`src/rtl/riscv_lsu_pkg.sv`:
```
// Shared definitions for the load/store unit: RV32I width codes, FSM states, data width.
package riscv_lsu_pkg;

   localparam int unsigned WORD_W = 32;

   localparam logic [2:0] F3_B  = 3'b000;
   localparam logic [2:0] F3_H  = 3'b001;
   localparam logic [2:0] F3_W  = 3'b010;
   localparam logic [2:0] F3_BU = 3'b100;
   localparam logic [2:0] F3_HU = 3'b101;

   typedef enum logic [1:0] {
      IDLE = 2'd0,
      RD   = 2'd1,
      WR   = 2'd2,
      RESP = 2'd3
   } lsu_state_t;

endpackage

```
`src/rtl/riscv_lsu_align.sv`:
```
// Combinational lane logic: load extraction/extension, sub-word store merge, error decode.
module riscv_lsu_align
   import riscv_lsu_pkg::*;
(
   input  logic              i_we,
   input  logic [2:0]        i_funct3,
   input  logic [1:0]        i_addr,
   input  logic [WORD_W-1:0] i_rdata,
   input  logic [WORD_W-1:0] i_wdata,
   output logic [WORD_W-1:0] o_load,
   output logic [WORD_W-1:0] o_merged,
   output logic              o_misaligned,
   output logic              o_illegal
);

   logic [4:0]  w_sh;
   logic [7:0]  w_byte;
   logic [15:0] w_half;
   logic        w_mis_raw;

   assign w_sh   = {i_addr, 3'b000};
   assign w_byte = i_rdata[w_sh +: 8];
   assign w_half = i_addr[1] ? i_rdata[31:16] : i_rdata[15:0];

   always_comb begin
      o_illegal = 1'b1;
      w_mis_raw = 1'b0;
      case (i_funct3)
         F3_B, F3_H, F3_W: o_illegal = 1'b0;
         F3_BU, F3_HU:     o_illegal = i_we;
         default:          o_illegal = 1'b1;
      endcase
      case (i_funct3)
         F3_H, F3_HU: w_mis_raw = i_addr[0];
         F3_W:        w_mis_raw = |i_addr;
         default:     w_mis_raw = 1'b0;
      endcase
      // an illegal code never also reports misalignment
      o_misaligned = w_mis_raw & ~o_illegal;
   end

   always_comb begin
      o_load = '0;
      case (i_funct3)
         F3_B:    o_load = {{24{w_byte[7]}}, w_byte};
         F3_H:    o_load = {{16{w_half[15]}}, w_half};
         F3_W:    o_load = i_rdata;
         F3_BU:   o_load = {24'h0, w_byte};
         F3_HU:   o_load = {16'h0, w_half};
         default: o_load = '0;
      endcase
   end

   always_comb begin
      o_merged = i_rdata;
      case (i_funct3)
         F3_B: o_merged[w_sh +: 8] = i_wdata[7:0];
         F3_H: begin
            if (i_addr[1]) o_merged[31:16] = i_wdata[15:0];
            else           o_merged[15:0]  = i_wdata[15:0];
         end
         default: o_merged = i_wdata;
      endcase
   end

endmodule

```
`src/rtl/riscv_lsu.sv`:
```
// Load/store unit FSM: one request at a time, sub-word stores as read-modify-write.
module riscv_lsu
   import riscv_lsu_pkg::*;
#(
   parameter int unsigned       ADDR_W      = 5,
   parameter logic [WORD_W-1:0] RESET_RDATA = '0
) (
   input  logic              clk,
   input  logic              rst_n,
   input  logic              req_valid,
   output logic              req_ready,
   input  logic              req_we,
   input  logic [2:0]        req_funct3,
   input  logic [31:0]       req_addr,
   input  logic [31:0]       req_wdata,
   output logic              resp_valid,
   input  logic              resp_ready,
   output logic [31:0]       resp_rdata,
   output logic              resp_misaligned,
   output logic              resp_illegal,
   output logic [ADDR_W-1:0] mem_addr,
   output logic              mem_re,
   output logic              mem_we,
   output logic [31:0]       mem_wdata,
   input  logic [31:0]       mem_rdata
);

   lsu_state_t        r_state;
   logic              r_we;
   logic [2:0]        r_funct3;
   logic [1:0]        r_lane;
   logic [WORD_W-1:0] r_wdata;
   logic              r_req_ready, r_resp_valid, r_misaligned, r_illegal;
   logic              r_mem_re, r_mem_we;
   logic [WORD_W-1:0] r_rdata, r_mem_wdata;
   logic [ADDR_W-1:0] r_mem_addr;

   logic              w_idle, w_we, w_misaligned, w_illegal;
   logic [2:0]        w_funct3;
   logic [1:0]        w_lane;
   logic [WORD_W-1:0] w_load, w_merged;
   logic              w_unused_addr;

   // in IDLE the aligner checks the incoming request, afterwards the latched one
   assign w_idle        = (r_state == IDLE);
   assign w_we          = w_idle ? req_we        : r_we;
   assign w_funct3      = w_idle ? req_funct3    : r_funct3;
   assign w_lane        = w_idle ? req_addr[1:0] : r_lane;
   assign w_unused_addr = ^req_addr[31:ADDR_W+2];

   riscv_lsu_align u_align (
      .i_we         (w_we),
      .i_funct3     (w_funct3),
      .i_addr       (w_lane),
      .i_rdata      (mem_rdata),
      .i_wdata      (r_wdata),
      .o_load       (w_load),
      .o_merged     (w_merged),
      .o_misaligned (w_misaligned),
      .o_illegal    (w_illegal)
   );

   always_ff @(posedge clk or negedge rst_n) begin
      if (!rst_n) begin
         r_state      <= IDLE;
         r_we         <= 1'b0;
         r_funct3     <= '0;
         r_lane       <= '0;
         r_wdata      <= '0;
         r_req_ready  <= 1'b1;
         r_resp_valid <= 1'b0;
         r_misaligned <= 1'b0;
         r_illegal    <= 1'b0;
         r_mem_re     <= 1'b0;
         r_mem_we     <= 1'b0;
         r_rdata      <= RESET_RDATA;
         r_mem_wdata  <= '0;
         r_mem_addr   <= '0;
      end else begin
         case (r_state)
            IDLE: begin
               if (req_valid) begin
                  r_we         <= req_we;
                  r_funct3     <= req_funct3;
                  r_lane       <= req_addr[1:0];
                  r_wdata      <= req_wdata;
                  r_mem_addr   <= req_addr[ADDR_W+1:2];
                  r_misaligned <= w_misaligned;
                  r_illegal    <= w_illegal;
                  r_req_ready  <= 1'b0;
                  if (w_misaligned || w_illegal) begin
                     r_state      <= RESP;
                     r_resp_valid <= 1'b1;
                     r_rdata      <= '0;
                  end else if (!req_we || req_funct3 != F3_W) begin
                     r_state  <= RD;
                     r_mem_re <= 1'b1;
                  end else begin
                     r_state     <= WR;
                     r_mem_we    <= 1'b1;
                     r_mem_wdata <= req_wdata;
                  end
               end
            end
            RD: begin
               r_mem_re <= 1'b0;
               if (r_we) begin
                  r_state     <= WR;
                  r_mem_we    <= 1'b1;
                  r_mem_wdata <= w_merged;
               end else begin
                  r_state      <= RESP;
                  r_resp_valid <= 1'b1;
                  r_rdata      <= w_load;
               end
            end
            WR: begin
               r_mem_we     <= 1'b0;
               r_state      <= RESP;
               r_resp_valid <= 1'b1;
               r_rdata      <= '0;
            end
            RESP: begin
               if (resp_ready) begin
                  r_state      <= IDLE;
                  r_resp_valid <= 1'b0;
                  r_req_ready  <= 1'b1;
                  r_rdata      <= RESET_RDATA;
               end
            end
            default: r_state <= IDLE;
         endcase
      end
   end

   assign req_ready       = r_req_ready;
   assign resp_valid      = r_resp_valid;
   assign resp_rdata      = r_rdata;
   assign resp_misaligned = r_misaligned;
   assign resp_illegal    = r_illegal;
   assign mem_addr        = r_mem_addr;
   assign mem_re          = r_mem_re;
   assign mem_we          = r_mem_we;
   assign mem_wdata       = r_mem_wdata;

endmodule

```
`config.mk`:
```
export PLATFORM = ihp-sg13g2
export DESIGN_NAME = riscv_lsu
export DESIGN_NICKNAME = d
export VERILOG_FILES = /design/src/rtl/riscv_lsu_pkg.sv /design/src/rtl/riscv_lsu_align.sv /design/src/rtl/riscv_lsu.sv
export SDC_FILE = /design/constraint.sdc
export NUM_CORES = 1
export LEC_CHECK = 0
export BUFFER_PORTS_ARGS = -buffer_cell sg13g2_buf_2
export CAP_MARGIN = 20
export CELL_PAD_IN_SITES_DETAIL_PLACEMENT = 1
export CELL_PAD_IN_SITES_GLOBAL_PLACEMENT = 2
export CORE_MARGIN = 22
export CORE_UTILIZATION = 41
export CTS_BUF_LIST = sg13g2_buf_4
export CTS_CLUSTER_SIZE = 4
export DETAILED_ROUTE_END_ITERATION = 12
export PLACE_DENSITY_LB_ADDON = 0.1
export SYNTH_ARGS = -nofsm -noshare
export SYNTH_HDL_FRONTEND = slang
export SYNTH_HIERARCHICAL = 1
export SYNTH_SLANG_ARGS = --single-unit
```
`constraint.sdc`:
```
create_clock -name clk -period 3.8 [get_ports clk]
set_input_delay 0.19 -clock clk [delete_from_list [all_inputs] [get_ports clk]]
set_output_delay 0.19 -clock clk [all_outputs]
set_load 0.05 [all_outputs]
```
`ihp-sg13g2_excerpts/config.mk`:
```
# Excerpt of ihp-sg13g2/config.mk
# The design's config.mk overrides what is set with ?=.
export DONT_USE_CELLS += \
sg13g2_lgcp_1 \
sg13g2_sighold \
sg13g2_slgcp_1 \
sg13g2_dfrbp_2
export CORE_MARGIN ?= 17.5
export PLACE_DENSITY ?= 0.65
export MIN_ROUTING_LAYER    ?= Metal2
export MAX_ROUTING_LAYER    ?= Metal5
```
`ihp-sg13g2_excerpts/tech.lef`:
```
# Excerpt of ihp-sg13g2/lef/sg13g2_tech.lef
LAYER Metal1
  TYPE ROUTING ;
  DIRECTION HORIZONTAL ;
  PITCH 0.42 ;
  WIDTH 0.16 ;
END Metal1
LAYER Metal2
  TYPE ROUTING ;
  DIRECTION VERTICAL ;
  PITCH 0.48 ;
  WIDTH 0.20 ;
END Metal2
LAYER Metal3
  TYPE ROUTING ;
  DIRECTION HORIZONTAL ;
  PITCH 0.42 ;
  WIDTH 0.20 ;
END Metal3
LAYER Metal4
  TYPE ROUTING ;
  DIRECTION VERTICAL ;
  PITCH 0.48 ;
  WIDTH 0.20 ;
END Metal4
LAYER Metal5
  TYPE ROUTING ;
  DIRECTION HORIZONTAL ;
  PITCH 0.42 ;
  WIDTH 0.20 ;
END Metal5
# Excerpt of ihp-sg13g2/lef/sg13g2_stdcell.lef
SITE CoreSite
  CLASS CORE ;
  SIZE 0.48 BY 3.78 ;
END CoreSite
```
`ihp-sg13g2_excerpts/setRC.tcl`:
```
# Excerpt of ihp-sg13g2/setRC.tcl
# kohm/um and pF/um, for estimates until the routed wires are extracted.
set_layer_rc -layer Metal2 -resistance 2.53519E-03 -capacitance 1.69121E-04
set_layer_rc -layer Metal3 -resistance 1.54329E-03 -capacitance 1.82832E-04
set_layer_rc -layer Metal4 -resistance 6.31424E-04 -capacitance 1.66454E-04
set_layer_rc -layer Metal5 -resistance 6.84051E-04 -capacitance 8.57431E-05
set_wire_rc -signal -resistance 2.07259E-03 -capacitance 1.73072E-04
set_wire_rc -clock -resistance 2.48603E-03 -capacitance 1.44812E-04
```
`ihp-sg13g2_excerpts/cells.lib`:
```
/* An excerpt, not the whole library; the values are those that the flow read. Cells: for some kinds
   of gate, the type with the most total area after synthesis (run 1). Some cells of the worst setup
   path after layout (run 1) are included. Some of that path's arcs have their delay table, with
   only the index points near the path's slews and loads. Where several tables fit an arc's edges,
   the slowest sets its delay; tables that set no delay on this path are left out. Further tables
   are examples, with their first few index points only. Other cells, attributes and tables are
   omitted. */
/* ihp-sg13g2/lib/sg13g2_stdcell_typ_1p20V_25C.lib */
library (sg13g2_stdcell_typ_1p20V_25C) {
  delay_model : table_lookup;
  capacitive_load_unit (1,pf);
  leakage_power_unit : "1pW";
  time_unit : "1ns";
  voltage_unit : "1V";
  nom_temperature : 25;
  nom_voltage : 1.2;
  operating_conditions (sg13g2_stdcell_typ_1p20V_25C) {
    process : 1;
    temperature : 25;
    voltage : 1.2;
  }
  lu_table_template (TIMING_DELAY_7x7ds1) {
    variable_1 : input_net_transition;
    variable_2 : total_output_net_capacitance;
  }
  power_lut_template (passive_POWER_7x1ds1) {
    variable_1 : input_transition_time;
  }
  cell (sg13g2_a21o_1) {
    area : 12.7008;
    cell_leakage_power : 158.296;
    pin (X) {
      direction : "output";
      function : "((A1*A2)+B1)";
    }
    pin (A1) {
      direction : "input";
      capacitance : 0.00271758;
      rise_capacitance : 0.00270998;
      fall_capacitance : 0.00272519;
    }
    pin (A2) {
      direction : "input";
      capacitance : 0.00280734;
      rise_capacitance : 0.00285139;
      fall_capacitance : 0.00276328;
    }
    pin (B1) {
      direction : "input";
      capacitance : 0.00263163;
      rise_capacitance : 0.00269596;
      fall_capacitance : 0.00256731;
    }
  }
  cell (sg13g2_and2_1) {
    area : 9.072;
    cell_leakage_power : 137.61;
    pin (X) {
      direction : "output";
      function : "(A*B)";
    }
    pin (A) {
      direction : "input";
      capacitance : 0.00254256;
      rise_capacitance : 0.00254437;
      fall_capacitance : 0.00254074;
    }
    pin (B) {
      direction : "input";
      capacitance : 0.00253612;
      rise_capacitance : 0.0025895;
      fall_capacitance : 0.00248274;
    }
  }
  cell (sg13g2_and3_2) {
    area : 12.7008;
    pin (X) {
      direction : "output";
      function : "(A*B*C)";
      timing () {
        related_pin : "A";
        timing_sense : positive_unate;
        timing_type : combinational;
        cell_fall (TIMING_DELAY_7x7ds1) {
          index_1 ("0.0186, 0.0966");
          index_2 ("0.001, 0.0468");
          values ( \
            "0.0731546, 0.138653", \
            "0.112068, 0.178565" \
          );
        }
      }
    }
    pin (A) {
      direction : "input";
      capacitance : 0.00255446;
      rise_capacitance : 0.00255073;
      fall_capacitance : 0.00255819;
    }
    pin (B) {
      direction : "input";
      capacitance : 0.00252396;
      rise_capacitance : 0.00257083;
      fall_capacitance : 0.00247709;
    }
    pin (C) {
      direction : "input";
      capacitance : 0.00252784;
      rise_capacitance : 0.00258596;
      fall_capacitance : 0.00246972;
    }
  }
  cell (sg13g2_buf_2) {
    area : 9.072;
    pin (X) {
      direction : "output";
      function : "A";
      timing () {
        related_pin : "A";
        timing_sense : positive_unate;
        timing_type : combinational;
        cell_rise (TIMING_DELAY_7x7ds1) {
          index_1 ("0.0966, 0.174, 0.3294, 0.6408");
          index_2 ("0.0468, 0.078");
          values ( \
            "0.164723, 0.20844", \
            "0.190429, 0.234213", \
            "0.229717, 0.272788", \
            "0.287749, 0.330368" \
          );
        }
      }
    }
    pin (A) {
      direction : "input";
      capacitance : 0.00261926;
      rise_capacitance : 0.002663;
      fall_capacitance : 0.00257552;
    }
  }
  cell (sg13g2_dfrbpq_1) {
    area : 48.9888;
    cell_leakage_power : 510.516;
    pin (Q) {
      direction : "output";
      function : "IQ";
      timing () {
        related_pin : "CLK";
        timing_sense : non_unate;
        timing_type : rising_edge;
        cell_fall (TIMING_DELAY_7x7ds1) {
          index_1 ("0.0186, 0.0966");
          index_2 ("0.0234, 0.039, 0.0648");
          values ( \
            "0.209118, 0.243731, 0.300859", \
            "0.246853, 0.281603, 0.338701" \
          );
        }
      }
    }
    pin (CLK) {
      direction : "input";
      capacitance : 0.00276968;
      rise_capacitance : 0.00296935;
      fall_capacitance : 0.00253673;
      internal_power () {
        rise_power (passive_POWER_7x1ds1) {
          index_1 ("0.0186, 0.0966, 0.174");
          values ( \
            "0.0110468, 0.0106605, 0.0106869" \
          );
        }
      }
    }
    pin (D) {
      direction : "input";
      capacitance : 0.00141962;
      rise_capacitance : 0.00140953;
      fall_capacitance : 0.00142972;
    }
    pin (RESET_B) {
      direction : "input";
      capacitance : 0.00508666;
      rise_capacitance : 0.00509659;
      fall_capacitance : 0.00507838;
    }
    ff (IQ,IQN) {
      clear : "RESET_B'";
      clocked_on : "CLK";
      next_state : "D";
    }
  }
  cell (sg13g2_inv_1) {
    area : 5.4432;
    pin (Y) {
      direction : "output";
      function : "!(A)";
      timing () {
        related_pin : "A";
        timing_sense : negative_unate;
        timing_type : combinational;
        cell_fall (TIMING_DELAY_7x7ds1) {
          index_1 ("0.0186, 0.0966, 0.174");
          index_2 ("0.001, 0.0234, 0.039");
          values ( \
            "0.0198838, 0.0721482, 0.106608", \
            "0.0396842, 0.11785, 0.155482", \
            "0.0504068, 0.151895, 0.196172" \
          );
        }
      }
    }
    pin (A) {
      direction : "input";
      capacitance : 0.00286745;
      rise_capacitance : 0.0029192;
      fall_capacitance : 0.00281571;
    }
  }
  cell (sg13g2_mux2_1) {
    area : 18.144;
    cell_leakage_power : 246.339;
    pin (X) {
      direction : "output";
      function : "(!S*A0)+(S*A1)";
      timing () {
        related_pin : "S";
        timing_sense : negative_unate;
        timing_type : combinational;
        when : "(A0 * !A1)";
        cell_fall (TIMING_DELAY_7x7ds1) {
          index_1 ("0.0966, 0.174, 0.3294");
          index_2 ("0.001, 0.0234, 0.039");
          values ( \
            "0.171992, 0.237997, 0.274246", \
            "0.193266, 0.259153, 0.295551", \
            "0.223782, 0.289763, 0.326061" \
          );
        }
      }
    }
    pin (A0) {
      direction : "input";
      capacitance : 0.00278055;
      rise_capacitance : 0.00282301;
      fall_capacitance : 0.00273808;
    }
    pin (A1) {
      direction : "input";
      capacitance : 0.00288461;
      rise_capacitance : 0.0029269;
      fall_capacitance : 0.00284232;
    }
    pin (S) {
      direction : "input";
      capacitance : 0.00505031;
      rise_capacitance : 0.00509659;
      fall_capacitance : 0.00500403;
    }
  }
  cell (sg13g2_nand2_1) {
    area : 7.2576;
    cell_leakage_power : 81.2456;
    pin (Y) {
      direction : "output";
      function : "!(A*B)";
    }
    pin (A) {
      direction : "input";
      capacitance : 0.00288593;
      rise_capacitance : 0.00292764;
      fall_capacitance : 0.00284422;
    }
    pin (B) {
      direction : "input";
      capacitance : 0.00297812;
      rise_capacitance : 0.00309603;
      fall_capacitance : 0.0028602;
    }
  }
  cell (sg13g2_nor2_1) {
    area : 7.2576;
    pin (Y) {
      direction : "output";
      function : "!(A+B)";
      timing () {
        related_pin : "A";
        timing_sense : negative_unate;
        timing_type : combinational;
        cell_rise (TIMING_DELAY_7x7ds1) {
          index_1 ("0.0186, 0.0966, 0.174");
          index_2 ("0.039, 0.0648, 0.108");
          values ( \
            "0.262696, 0.410879, 0.65908", \
            "0.294121, 0.442904, 0.691418", \
            "0.322426, 0.471306, 0.720053" \
          );
        }
      }
    }
    pin (A) {
      direction : "input";
      capacitance : 0.00304068;
      rise_capacitance : 0.00301218;
      fall_capacitance : 0.00306918;
    }
    pin (B) {
      direction : "input";
      capacitance : 0.00291906;
      rise_capacitance : 0.00299277;
      fall_capacitance : 0.00284534;
    }
  }
}
```
# Use of the excerpt's cells after synthesis (run 1)
# synth_cell_usage
lib_cell	count	total_area_um2
dfrbpq_1	115	5633.7
mux2_1	151	2739.7
nand2_1	67	486.3
a21o_1	36	457.2
and2_1	37	335.7
nor2_1	11	79.8
buf_2	8	72.6
inv_1	8	43.5
and3_2	1	12.7
types not in the excerpt (22)	158	1971.0
total	592	11832.3

# Worst setup path after layout (run 1), arc by arc
# Extracted parasitics: loads include the wires, and delays are computed at the effective capacitance, not at the whole load.
# layout_path_start
path_kind	register -> register
launch_clk_at_ns	0.3908
# layout_arcs
lib_cell	arc	edge_in_out	wire_delay_in_ns	input_transition_ns	output_load_pF	cell_delay_ns
dfrbpq_1	CLK to Q	rise to fall	0.0000	0.0388	0.0264	0.2253
nor2_2	B to Y	fall to rise	0.0003	0.0866	0.0229	0.1268
mux2_1	S to X	rise to rise	0.0003	0.1152	0.0150	0.1626
inv_1	A to Y	rise to fall	0.0001	0.0750	0.0221	0.1009
nor2_1	A to Y	fall to rise	0.0001	0.0864	0.0502	0.3531
a21oi_1	A1 to Y	rise to fall	0.0002	0.4197	0.0042	0.1472
o21ai_1	A2 to Y	fall to rise	0.0000	0.1055	0.0179	0.2150
nor2_1	A to Y	rise to fall	0.0003	0.2085	0.0033	0.0814
and3_2	A to X	fall to fall	0.0000	0.0544	0.0136	0.1092
o21ai_1	A2 to Y	fall to rise	0.0001	0.0369	0.0194	0.1962
buf_2	A to X	rise to rise	0.0006	0.2200	0.0553	0.2134
buf_1	A to X	rise to rise	0.0009	0.1206	0.0517	0.2343
mux2_1	S to X	rise to fall	0.0011	0.2152	0.0026	0.2060
# layout_path_end
arrival_time_ns	2.7662
required_ns	4.0684
path_slack_ns	1.3023

==> results.sh, run 1 <==
export IMPL_max_cap_viol_count=0
export IMPL_critical_path_endpoint_type="flop"
export IMPL_r2r_start="r_state[0]"
export IMPL_register_area_sq_um=5634
export IMPL_grt_overflow=0
export IMPL_finalWorstSetupSlack_ns=1.302
export IMPL_fmaxAchievable_ghz=0.4004
export IMPL_syn_nets=696
export IMPL_unrepaired_setup_endpoints_after_global_routing="false"
export IMPL_gp_congestion=0.5325
export IMPL_drive_above_1_share_pct=25.23
export IMPL_floorplan_core_area_sq_um=28180
export IMPL_final_min_clock_period_ns=2.498
export IMPL_critical_path_peak_fanout=8
export IMPL_r2r_end="mem_wdata[7]"
export IMPL_fin_crit_sh_pct=65.73
export IMPL_fin_skew_ns=0.01598
export IMPL_clkTransAtPathRegs_ns=0.04
export IMPL_cts_num_sinks=115
export IMPL_numPortBuffers=153
export IMPL_commonest_cells_after_routing_fill_and_taps_aside="sg13g2_buf_2 (154), sg13g2_mux2_1 (151), sg13g2_dfrbpq_1 (115)"
export IMPL_power_density_nw_per_um2=443.3
export IMPL_dp_hpwl_um=24170
export IMPL_num_fill_cells=1812
export IMPL_grt_max_degree=17
export IMPL_worstSetupPathType="reg -> reg"
export IMPL_transition_time_of_the_tightest_slew_check_pin_ns=0.6407
export IMPL_finalHoldViolCount=0
export IMPL_run_status="complete, but fails checks"
export IMPL_ff2ff_setup_slack_ns=1.30
export IMPL_clock_tree_buffer_depth=3
export IMPL_cts_post_setup_buffers_inserted=0
export IMPL_cts_tree="done"
export IMPL_taps=0
export IMPL_setup_viol=0
export IMPL_avgRoutedWirePerCell_um=34.71
export IMPL_most_frequent_standard_cell_in_the_layout_excluding_fill_and_tap_cells="sg13g2_buf_2"
export IMPL_metal4_layer_wire_length_in_the_routed_design_um=382
export IMPL_antennaDiodeCount=0
export IMPL_cellLeakagePower_nw=890.7
export IMPL_wire_length_reported_by_the_detailed_router_um=30130
export IMPL_max_vdd_ir_drop_mv=4.355
export IMPL_ys_dominant_reg_cell="sg13g2_dfrbpq_1"
export IMPL_synthesis_area_per_instance_sq_um=19.99
export IMPL_die_area_sq_um=45750
export IMPL_maxSlewHeadroom_pct=74.45
export IMPL_routed_wl_metal3_um=13800
export IMPL_cts_max_level=5
export IMPL_syn_instance_count=592
export IMPL_violations_in_the_final_reports="max-fanout violations"
export IMPL_antenna_found_initial=0
export IMPL_num_nets_final=961
export IMPL_start_kind="flop"
export IMPL_seq_area_frac_synth_pct=47.61
export IMPL_worstSkewPairLatency_ns=0.40
export IMPL_ant_nets=0
export IMPL_yosys_cell_types_count=31
export IMPL_yosys_warnings=4
export IMPL_flow_area_growth_from_synthesis_pct=21.63
export IMPL_die_width_um=213.9
export IMPL_routed_via_density=6.053
export IMPL_drt_initial_drc_count=158
export IMPL_initial_core_util_pct=41.99
export IMPL_row_count=44
export IMPL_startpoint="r_state[0]"
export IMPL_multiInputGateArea_sq_um=5383
export IMPL_fin_setup_tns_ns=0
export IMPL_synth_seq_cells=115
export IMPL_floorplan_die_height_um=213.9
export IMPL_worst_ep_required_time_ns=4.07
export IMPL_root_buffer="sg13g2_buf_4"
export IMPL_preCtsSetupSlack_ns=1.262
export IMPL_io_pins=179
export IMPL_finish_utilization_pct=51.08
export IMPL_pins_over_their_fanout_limit=1
export IMPL_crit_path_end="mem_wdata[7]"
export IMPL_critical_path_arrival_ns=2.77
export IMPL_timing_hold_worst_class="in -> async"
export IMPL_cts_buffers_inserted=49
export IMPL_first_pass_iters=4
export IMPL_grt_pass1_vias=6007
export IMPL_dr_total_vias=5254
export IMPL_global_route_wire_length_before_repair_um=44630
export IMPL_total_count_of_max_transition_violations_in_the_final_report=0
export IMPL_globalRouteTotalUtil_pct=8.802
export IMPL_mappedNetlistArea_sq_um=11830
export IMPL_ff2ff_path_depth=12
export IMPL_route_layer_metal2_wl_um=15940
export IMPL_drc=0
==> logic make-up (layout without fill, tap and decap cells) <==
group | after synthesis | after routing | synth area share [%]
compound gates | 114 | 114 | 10.56
buf+inv | 52 | 328 | 6.900
flops | 115 | 115 | 47.61
mux | 154 | 154 | 23.66
simple gates | 157 | 157 | 11.27
==> worst min path at each step <==
stage                            start             end  slack (ns)
after floorplan                  rst_n     mem_addr[0]        0.29
after global placement          mem_re          mem_re        0.28
after detailed placement        mem_re          mem_re        0.28
after CTS                 req_wdata[5]      r_wdata[5]       0.002
after global routing             rst_n  resp_rdata[21]        0.02
final                            rst_n  resp_rdata[17]        0.05
==> critical path: stages (launching register included) <==
cell	delay [ns]
sg13g2_dfrbpq_1	0.23
sg13g2_nor2_2	0.13
sg13g2_mux2_1	0.16
sg13g2_inv_1	0.10
sg13g2_nor2_1	0.35
sg13g2_a21oi_1	0.15
sg13g2_o21ai_1	0.21
sg13g2_nor2_1	0.08
sg13g2_and3_2	0.11
sg13g2_o21ai_1	0.20
sg13g2_buf_2	0.21
sg13g2_buf_1	0.23
sg13g2_mux2_1	0.21
==> registers in the layout (all words and copies together) (netlist names) <==
signal           cells
r_funct3             3
r_wdata             32
mem_we               1
mem_addr             5
resp_misaligned      1
mem_wdata           32
r_we                 1
req_ready            1
r_lane               2
r_state              2
resp_rdata          32
mem_re               1
resp_illegal         1
resp_valid           1
==> metrics by stage <==
step	instances	hold WS [ns]	cell area (sq um)	power (mW)
3_3_place_gp	762	0.2787	12890	5.487
6_report	868	0.05145	14390	6.380
2_1_floorplan	592	0.2870	11830	4.935
5_1_grt	868	0.02036	14390	6.739
4_1_cts	864	0.001586	14330	6.423
3_5_place_dp	762	0.2772	12890	5.555
==> Yosys cell counts (4+ instances only) <==
| cell type | count | area share, % |
|---|---|---|
| sg13g2_nand2_1 | 67 | 4.1 |
| sg13g2_nor2b_1 | 4 | 0.31 |
| sg13g2_mux2_1 | 151 | 23 |
| sg13g2_buf_8 | 9 | 1.8 |
| sg13g2_inv_1 | 8 | 0.37 |
| sg13g2_o21ai_1 | 13 | 1.0 |
| sg13g2_nor2b_2 | 4 | 0.43 |
| sg13g2_buf_16 | 5 | 1.9 |
| sg13g2_a22oi_1 | 32 | 2.9 |
| sg13g2_a21o_1 | 36 | 3.9 |
| sg13g2_buf_4 | 14 | 1.7 |
| sg13g2_or2_1 | 5 | 0.38 |
| sg13g2_nor2_1 | 11 | 0.67 |
| sg13g2_buf_2 | 8 | 0.61 |
| sg13g2_nand3_1 | 7 | 0.54 |
| sg13g2_nand2b_1 | 10 | 0.77 |
| sg13g2_dfrbpq_1 | 115 | 48 |
| sg13g2_and2_1 | 37 | 2.8 |
| sg13g2_buf_1 | 8 | 0.49 |
| sg13g2_a21oi_1 | 28 | 2.1 |
==> metal layers <==
metal,vias up,part of all wire (%),GRT usage (%)
Metal5,-,0,0
Metal4,0,1.3,0.2745
Metal1,2718,-,-
Metal2,2491,53,21.33
Metal3,45,46,14.40
==> cell type report <==
cell class,count,area share [%]
inverter,8,0.3025
sequential,115,39.14
clock inverter,13,0.4916
timing repair buffer,258,17.72
multi-input combinational,425,37.40
clock buffer,49,4.941
==> report_power, final <==
group / internal, mW / switching, mW / total [mW]
logic: 1.19 / 1.68 / 2.87
registers: 2.45 / 0.233 / 2.68
clock network: 0.479 / 0.354 / 0.834
==> repair_timing <==
action | CTS | global route
hold buffers | 40 | 4
hold endpoints to repair | 40 | 4
resized for setup | 0 | 0
endpoints found under the setup margin | 0 | 0
No activity file was read; power rests on OpenSTA's default activity.
==> run 2, diff against run 1 <==
Settings changed: CORE_UTILIZATION 41 to 34.
Clock period 3.8 ns to 2.2 ns, I/O delays scaled along.
==> run 2 against run 1 <==
  * The run still ends with max-fanout violations unresolved
  * Non-clock buffer count is 16 higher
  * Global-route usage is 0.91 points lower
  * First-iteration DRC count is 53% higher
  * Final area is 1.3% higher
  * Via count is 2.1% higher
  * Critical path depth is 1 higher
  * Largest power group unchanged
==> results.sh, run 2 (synthesis results as in run 1) <==
export IMPL_run_status="complete, but fails checks"
export IMPL_violations_in_the_final_reports="max-fanout violations"
export IMPL_metal4_layer_wire_length_in_the_routed_design_um=430
export IMPL_top_layer_used="Metal4"
export IMPL_worstSkewPairLatency_ns=0.40
export IMPL_avgRoutedWirePerCell_um=35.72
export IMPL_critical_path_peak_fanout=8
export IMPL_wire_length_reported_by_the_detailed_router_um=31570
export IMPL_cellLeakagePower_nw=1272
export IMPL_final_min_clock_period_ns=2.005
export IMPL_fin_crit_sh_pct=91.14
export IMPL_worst_hold_path_endpoint="resp_rdata[17]"
export IMPL_cell_count_of_the_worst_hold_path=5
export IMPL_global_route_wire_length_before_repair_um=47150
export IMPL_dr_total_vias=5362
export IMPL_finish_utilization_pct=42.26
export IMPL_setup_viol=0
export IMPL_worstSetupPathType="reg -> reg"
export IMPL_share_seq_of_total_power_pct=41.5
export IMPL_critical_path_arrival_ns=2.27
export IMPL_fin_skew_ns=0.02133
export IMPL_initial_core_util_pct=34.30
export IMPL_floorplan_die_height_um=230.6
export IMPL_critical_path_endpoint_type="flop"
export IMPL_num_fill_cells=2326
export IMPL_worst_ep_required_time_ns=2.47
export IMPL_power_clock_fraction_pct=13.2
export IMPL_routed_via_density=6.066
export IMPL_commonest_cells_after_routing_fill_and_taps_aside="sg13g2_buf_2 (157), sg13g2_mux2_1 (151), sg13g2_dfrbpq_1 (115)"
export IMPL_io_pins=179
export IMPL_clock_tree_buffer_depth=3
export IMPL_power_density_nw_per_um2=765.0
export IMPL_dp_hpwl_um=25140
export IMPL_transition_time_of_the_tightest_slew_check_pin_ns=0.3787
export IMPL_cts_buffers_inserted=49
export IMPL_hold_path_startpoint="mem_rdata[17]"
export IMPL_p_int_mw=7.171
export IMPL_pins_over_their_fanout_limit=1
export IMPL_taps=0
export IMPL_finalHoldViolCount=0
export IMPL_ant_nets=0
export IMPL_fmaxAchievable_ghz=0.4987
export IMPL_grt_overflow=0
export IMPL_r2r_start="r_state[0]"
export IMPL_max_vdd_ir_drop_mv=9.925
export IMPL_cts_tree="done"
export IMPL_placedInstanceArea_sq_um=13000
export IMPL_floorplan_core_area_sq_um=34500
export IMPL_place_inst=772
export IMPL_finalWorstSetupSlack_ns=0.1948
export IMPL_p_sw_mw=3.980
export IMPL_start_kind="flop"
export IMPL_max_cap_viol_count=0
export IMPL_swShare_pct=35.69
export IMPL_routed_wl_metal3_um=14390
export IMPL_timing_hold_worst_class="in -> reg"
export IMPL_p_comb_share_pct=45.4
export IMPL_clkTransAtPathRegs_ns=0.04
export IMPL_root_buffer="sg13g2_buf_4"
export IMPL_row_count=49
export IMPL_die_area_sq_um=53160
export IMPL_layout_cell_area_non_filler_sq_um=14580
export IMPL_numPortBuffers=153
export IMPL_drive_above_1_share_pct=25.90
export IMPL_maxSlewHeadroom_pct=84.90
export IMPL_die_width_um=230.6
export IMPL_antennaDiodeCount=0
export IMPL_grt_pass1_vias=6068
export IMPL_finalPower_mw=11.15
export IMPL_antenna_found_initial=0
export IMPL_ff2ff_path_depth=13
export IMPL_total_count_of_max_transition_violations_in_the_final_report=0
export IMPL_startpoint="r_state[0]"
export IMPL_most_frequent_standard_cell_in_the_layout_excluding_fill_and_tap_cells="sg13g2_buf_2"
export IMPL_drc=0
export IMPL_preCtsSetupSlack_ns=0.03904
export IMPL_cts_num_sinks=115
export IMPL_num_nets_final=977
export IMPL_route_layer_metal2_wl_um=16750
export IMPL_grt_max_degree=17
export IMPL_final_cell_count_no_fill=884
export IMPL_first_pass_iters=4
export IMPL_flow_area_growth_from_synthesis_pct=23.20
export IMPL_ff2ff_setup_slack_ns=0.19
export IMPL_cts_max_level=5
export IMPL_r2r_end="mem_wdata[19]"
export IMPL_gp_congestion=0.5423
export IMPL_globalRouteTotalUtil_pct=7.889
export IMPL_drt_initial_drc_count=242
[run 2: changes by cell type in the layout (fill, tap and decap cells not counted)]
cell | previous run | this run
sg13g2_a21o_1 | 36 | 35
sg13g2_dlygate4sd3_1 | 44 | 46
sg13g2_buf_4 | 49 | 55
sg13g2_buf_1 | 60 | 65
sg13g2_a21o_2 | 0 | 1
sg13g2_buf_2 | 154 | 157
[run 2: worst max-delay path by stage]
stage	end	slack, ns	cells past startpoint
final	mem_wdata[19]	0.19	13
after global routing	mem_wdata[19]	-0.008	13
after CTS	mem_wdata[24]	0.02	12
after detailed placement	mem_wdata[24]	0.04	12
after global placement	mem_wdata[8]	0.11	12
after floorplan	mem_wdata[10]	0.21	15
[run 2: power groups by stage]
| stage | logic (mW) | clock network, mW | registers [mW] |
|---|---|---|---|
| 2_1_floorplan | 2.94 | 0 | 5.58 |
| 3_3_place_gp | 4.95 | 0 | 4.64 |
| 3_5_place_dp | 5.01 | 0 | 4.66 |
| 4_1_cts | 5.09 | 1.49 | 4.64 |
| 5_1_grt | 5.47 | 1.61 | 4.72 |
| 6_report | 5.06 | 1.47 | 4.63 |
[run 2: cell type report]
class                      instances  area, sq um  share of cell area [%]
clock inverter                    13        70.76                  0.4854
multi-input combinational        425         5385                   36.94
timing repair buffer             274         2734                   18.76
sequential                       115         5634                   38.64
clock buffer                      49        711.2                   4.879
inverter                           8        43.55                  0.2987
[run 2: repair_timing]
action,4_1_cts,5_1_grt
setup endpoints to repair,0,54
setup buffers,0,4
hold buffers,46,0
endpoints found under the hold margin,51,0
resized for setup,0,5
[run 2: stage by stage]
stage               setup TNS (ns)  hold WS [ns]
floorplan                        0        0.2070
global placement                 0        0.2800
detailed placement               0        0.2860
CTS                              0       0.06349
global route              -0.01143       0.06414
finish                           0       0.08657
[run 2: critical path, cell delays in order (launching register included)]
cell	delay, ns
sg13g2_dfrbpq_1	0.23
sg13g2_nor2_2	0.15
sg13g2_mux2_1	0.18
sg13g2_nor2b_2	0.15
sg13g2_nor2b_1	0.15
sg13g2_a21oi_1	0.06
sg13g2_o21ai_1	0.14
sg13g2_nor2_1	0.06
sg13g2_and3_2	0.11
sg13g2_o21ai_1	0.09
sg13g2_buf_2	0.11
sg13g2_buf_4	0.13
sg13g2_buf_4	0.14
sg13g2_mux2_1	0.17
[run 2: layer usage]
metal   vias up  GRT usage [%]
Metal1     2745              -
Metal2     2568          19.17
Metal3       49          12.91
Metal4        0         0.1553
Metal5        -              0
==> run 3, diff against run 2 <==
Settings changed: ABC_AREA set to 1, CAP_MARGIN 20 to unset, CORE_UTILIZATION 34 to 32.
==> run 3 against run 2 <==
  * The run still ends with max-fanout violations unresolved
  * Clock power grew 3%
  * Critical path depth grew 3
  * Final cell count grew 43%
  * Clock skew grew 0.0010 ns
  * Core utilization shrank 2.3 points
  * Register-to-register slack is essentially flat
  * Final area grew 11%
  * Critical path type unchanged
  * Largest cell class is now multi-input combinational cells
  * Largest power group unchanged
==> results.sh, run 3 <==
export IMPL_worstSetupPathType="reg -> reg"
export IMPL_pins_over_their_fanout_limit=1
export IMPL_critical_path_endpoint_type="flop"
export IMPL_most_frequent_standard_cell_in_the_layout_excluding_fill_and_tap_cells="sg13g2_nand2_1"
export IMPL_critical_path_peak_fanout=8
export IMPL_final_min_clock_period_ns=2.019
export IMPL_synth_largest_type_area_fraction_pct=43.21
export IMPL_ys_top_cells_by_count="sg13g2_nand2_1 (306), sg13g2_dfrbpq_1 (115), sg13g2_inv_1 (77)"
export IMPL_worst_ep_required_time_ns=2.47
export IMPL_clkTransAtPathRegs_ns=0.04
export IMPL_routed_wl_metal3_um=18370
export IMPL_num_fill_cells=2983
export IMPL_taps=0
export IMPL_antennaDiodeCount=0
export IMPL_worstSkewPairLatency_ns=0.41
export IMPL_mappedNetlistArea_sq_um=13040
export IMPL_commonest_cells_after_routing_fill_and_taps_aside="sg13g2_nand2_1 (306), sg13g2_buf_2 (166), sg13g2_dfrbpq_1 (115)"
export IMPL_yosys_cell_types_count=26
export IMPL_library_cell_with_the_highest_instance_count_after_synthesis="sg13g2_nand2_1"
export IMPL_power_density_nw_per_um2=691.1
export IMPL_fin_setup_tns_ns=0
export IMPL_routed_via_density=5.565
export IMPL_wire_length_reported_by_the_detailed_router_um=39200
export IMPL_worst_hold_slack_ns=0.03411
export IMPL_drive_above_1_share_pct=24.50
export IMPL_root_buffer="sg13g2_buf_4"
export IMPL_flow_area_growth_from_synthesis_pct=23.66
export IMPL_unrepaired_setup_endpoints_after_global_routing="true"
export IMPL_row_count=53
export IMPL_dr_total_vias=7017
export IMPL_finalPower_mw=11.14
export IMPL_route_layer_metal2_wl_um=20300
export IMPL_grt_overflow=0
export IMPL_seq_area_frac_synth_pct=43.21
export IMPL_start_kind="flop"
export IMPL_ant_nets=0
export IMPL_cell_count_of_the_worst_hold_path=5
export IMPL_r2r_start="r_state[1]"
export IMPL_cts_num_sinks=115
export IMPL_yosys_warnings=4
export IMPL_synthesis_area_per_instance_sq_um=14.02
export IMPL_total_count_of_max_transition_violations_in_the_final_report=0
export IMPL_fin_skew_ns=0.02233
export IMPL_globalRouteTotalUtil_pct=8.624
export IMPL_die_area_sq_um=60440
export IMPL_cts_tree="done"
export IMPL_dp_hpwl_um=31850
export IMPL_register_area_sq_um=5634
export IMPL_syn_nets=1034
export IMPL_floorplan_core_area_sq_um=40390
export IMPL_cts_buffers_inserted=49
export IMPL_max_cap_viol_count=0
export IMPL_critical_path_arrival_ns=2.29
export IMPL_numPortBuffers=153
export IMPL_yosys_area_top_type="sg13g2_dfrbpq_1"
export IMPL_floorplan_die_height_um=245.9
export IMPL_metal4_layer_wire_length_in_the_routed_design_um=530
export IMPL_synth_seq_cells=115
export IMPL_ff2ff_path_depth=16
export IMPL_max_vdd_ir_drop_mv=12.79
export IMPL_maxSlewHeadroom_pct=88.02
export IMPL_violations_in_the_final_reports="max-fanout violations"
export IMPL_finalHoldViolCount=0
export IMPL_grt_max_degree=17
export IMPL_gp_congestion=0.5408
export IMPL_drc=0
export IMPL_clock_tree_buffer_depth=3
export IMPL_fmaxAchievable_ghz=0.4952
export IMPL_ff2ff_setup_slack_ns=0.18
export IMPL_num_nets_final=1354
export IMPL_drt_initial_drc_count=308
export IMPL_multiInputGateArea_sq_um=6105
export IMPL_avgRoutedWirePerCell_um=31.09
export IMPL_transition_time_of_the_tightest_slew_check_pin_ns=0.3004
export IMPL_fin_crit_sh_pct=91.79
export IMPL_hold_path_startpoint="req_valid"
export IMPL_run_status="complete, but fails checks"
export IMPL_antenna_found_initial=0
export IMPL_ys_dominant_reg_cell="sg13g2_dfrbpq_1"
export IMPL_grt_pass1_vias=7898
export IMPL_cts_max_level=5
export IMPL_first_pass_iters=4
export IMPL_r2r_end="mem_wdata[25]"
export IMPL_io_pins=179
export IMPL_worst_hold_path_endpoint="r_state[0]"
export IMPL_cellLeakagePower_nw=1497
export IMPL_initial_core_util_pct=32.28
export IMPL_yosys_top_cells_area="sg13g2_dfrbpq_1 (43%), sg13g2_nand2_1 (17%), sg13g2_nand2_2 (5.7%), sg13g2_mux2_1 (5.4%), sg13g2_o21ai_1 (4.5%)"
export IMPL_global_route_wire_length_before_repair_um=58760
export IMPL_syn_instance_count=930
export IMPL_setup_viol=0
export IMPL_die_width_um=245.9
export IMPL_timing_hold_worst_class="in -> reg"
==> run 3: layout make-up <==
cell class                 instances  share of cell area [%]
multi-input combinational        676                   37.87
sequential                       115                   34.94
timing repair buffer             324                   19.36
clock buffer                      49                   4.411
inverter                          84                   2.982
clock inverter                    13                  0.4389
==> run 3: how the worst max path moves through the flow <==
| stage | slack (ns) | end | depth (start not counted) | startpoint |
|---|---|---|---|---|
| global placement | 0.17 | mem_wdata[26] | 14 | r_state[1] |
| detailed placement | 0.1 | mem_wdata[27] | 14 | r_state[1] |
| CTS | 0.06 | mem_wdata[10] | 14 | r_state[1] |
| floorplan | 0.27 | mem_wdata[10] | 18 | r_state[1] |
| global route | -0.007 | mem_wdata[2] | 16 | r_state[1] |
| finish | 0.18 | mem_wdata[25] | 16 | r_state[1] |
==> run 3: kinds of logic after synthesis <==
| logic type | Yosys count | share of synthesized area [%] |
|---|---|---|
| AND/OR/NAND/NOR | 518 | 32.90 |
| buffers and inverters | 139 | 10.01 |
| AO/OA/AOI/OAI | 119 | 8.459 |
| flip-flops | 115 | 43.21 |
| multiplexers | 39 | 5.427 |
==> run 3: metrics by stage <==
step | util (%) | setup slack [ns] | instances | cell area [sq um]
2_1_floorplan | - | 0.2733 | 930 | 13040
3_3_place_gp | 36.10 | 0.1661 | 1152 | 14580
3_5_place_dp | 36.10 | 0.09592 | 1152 | 14580
4_1_cts | 39.82 | 0.06323 | 1258 | 16080
5_1_grt | 39.92 | -0.006735 | 1261 | 16120
6_report | 39.92 | 0.1806 | 1261 | 16120
==> run 3: timing repair <==
item / 4_1_cts / 5_1_grt
hold buffers: 44 / 0
resized for setup: 0 / 4
setup buffers: 0 / 3
hold endpoints to repair: 55 / 0
endpoints found under the setup margin: 0 / 34
==> run 3: power by group <==
part | switching (mW) | internal (mW)
Combinational | 3.45 | 1.77
Clock | 0.684 | 0.829
Sequential | 0.364 | 4.04
==> run 3: per-layer routing <==
layer	share of wire, %	GRT usage (%)
Metal2	52	20.67
Metal3	47	14.44
Metal4	1.4	0.03582
Metal5	0	0
==> run 3: worst max-delay path, stage by stage, from the launching register on <==
cell,delay [ns]
sg13g2_dfrbpq_1,0.23
sg13g2_nor2_2,0.15
sg13g2_buf_1,0.12
sg13g2_nor2_1,0.04
sg13g2_a21oi_1,0.13
sg13g2_buf_1,0.16
sg13g2_nor3_2,0.07
sg13g2_a21oi_1,0.08
sg13g2_nor3_1,0.07
sg13g2_nor2_2,0.09
sg13g2_nand3_1,0.11
sg13g2_nand2_2,0.05
sg13g2_buf_4,0.12
sg13g2_buf_2,0.14
sg13g2_buf_2,0.15
sg13g2_nand4_1,0.13
sg13g2_nand2_2,0.06
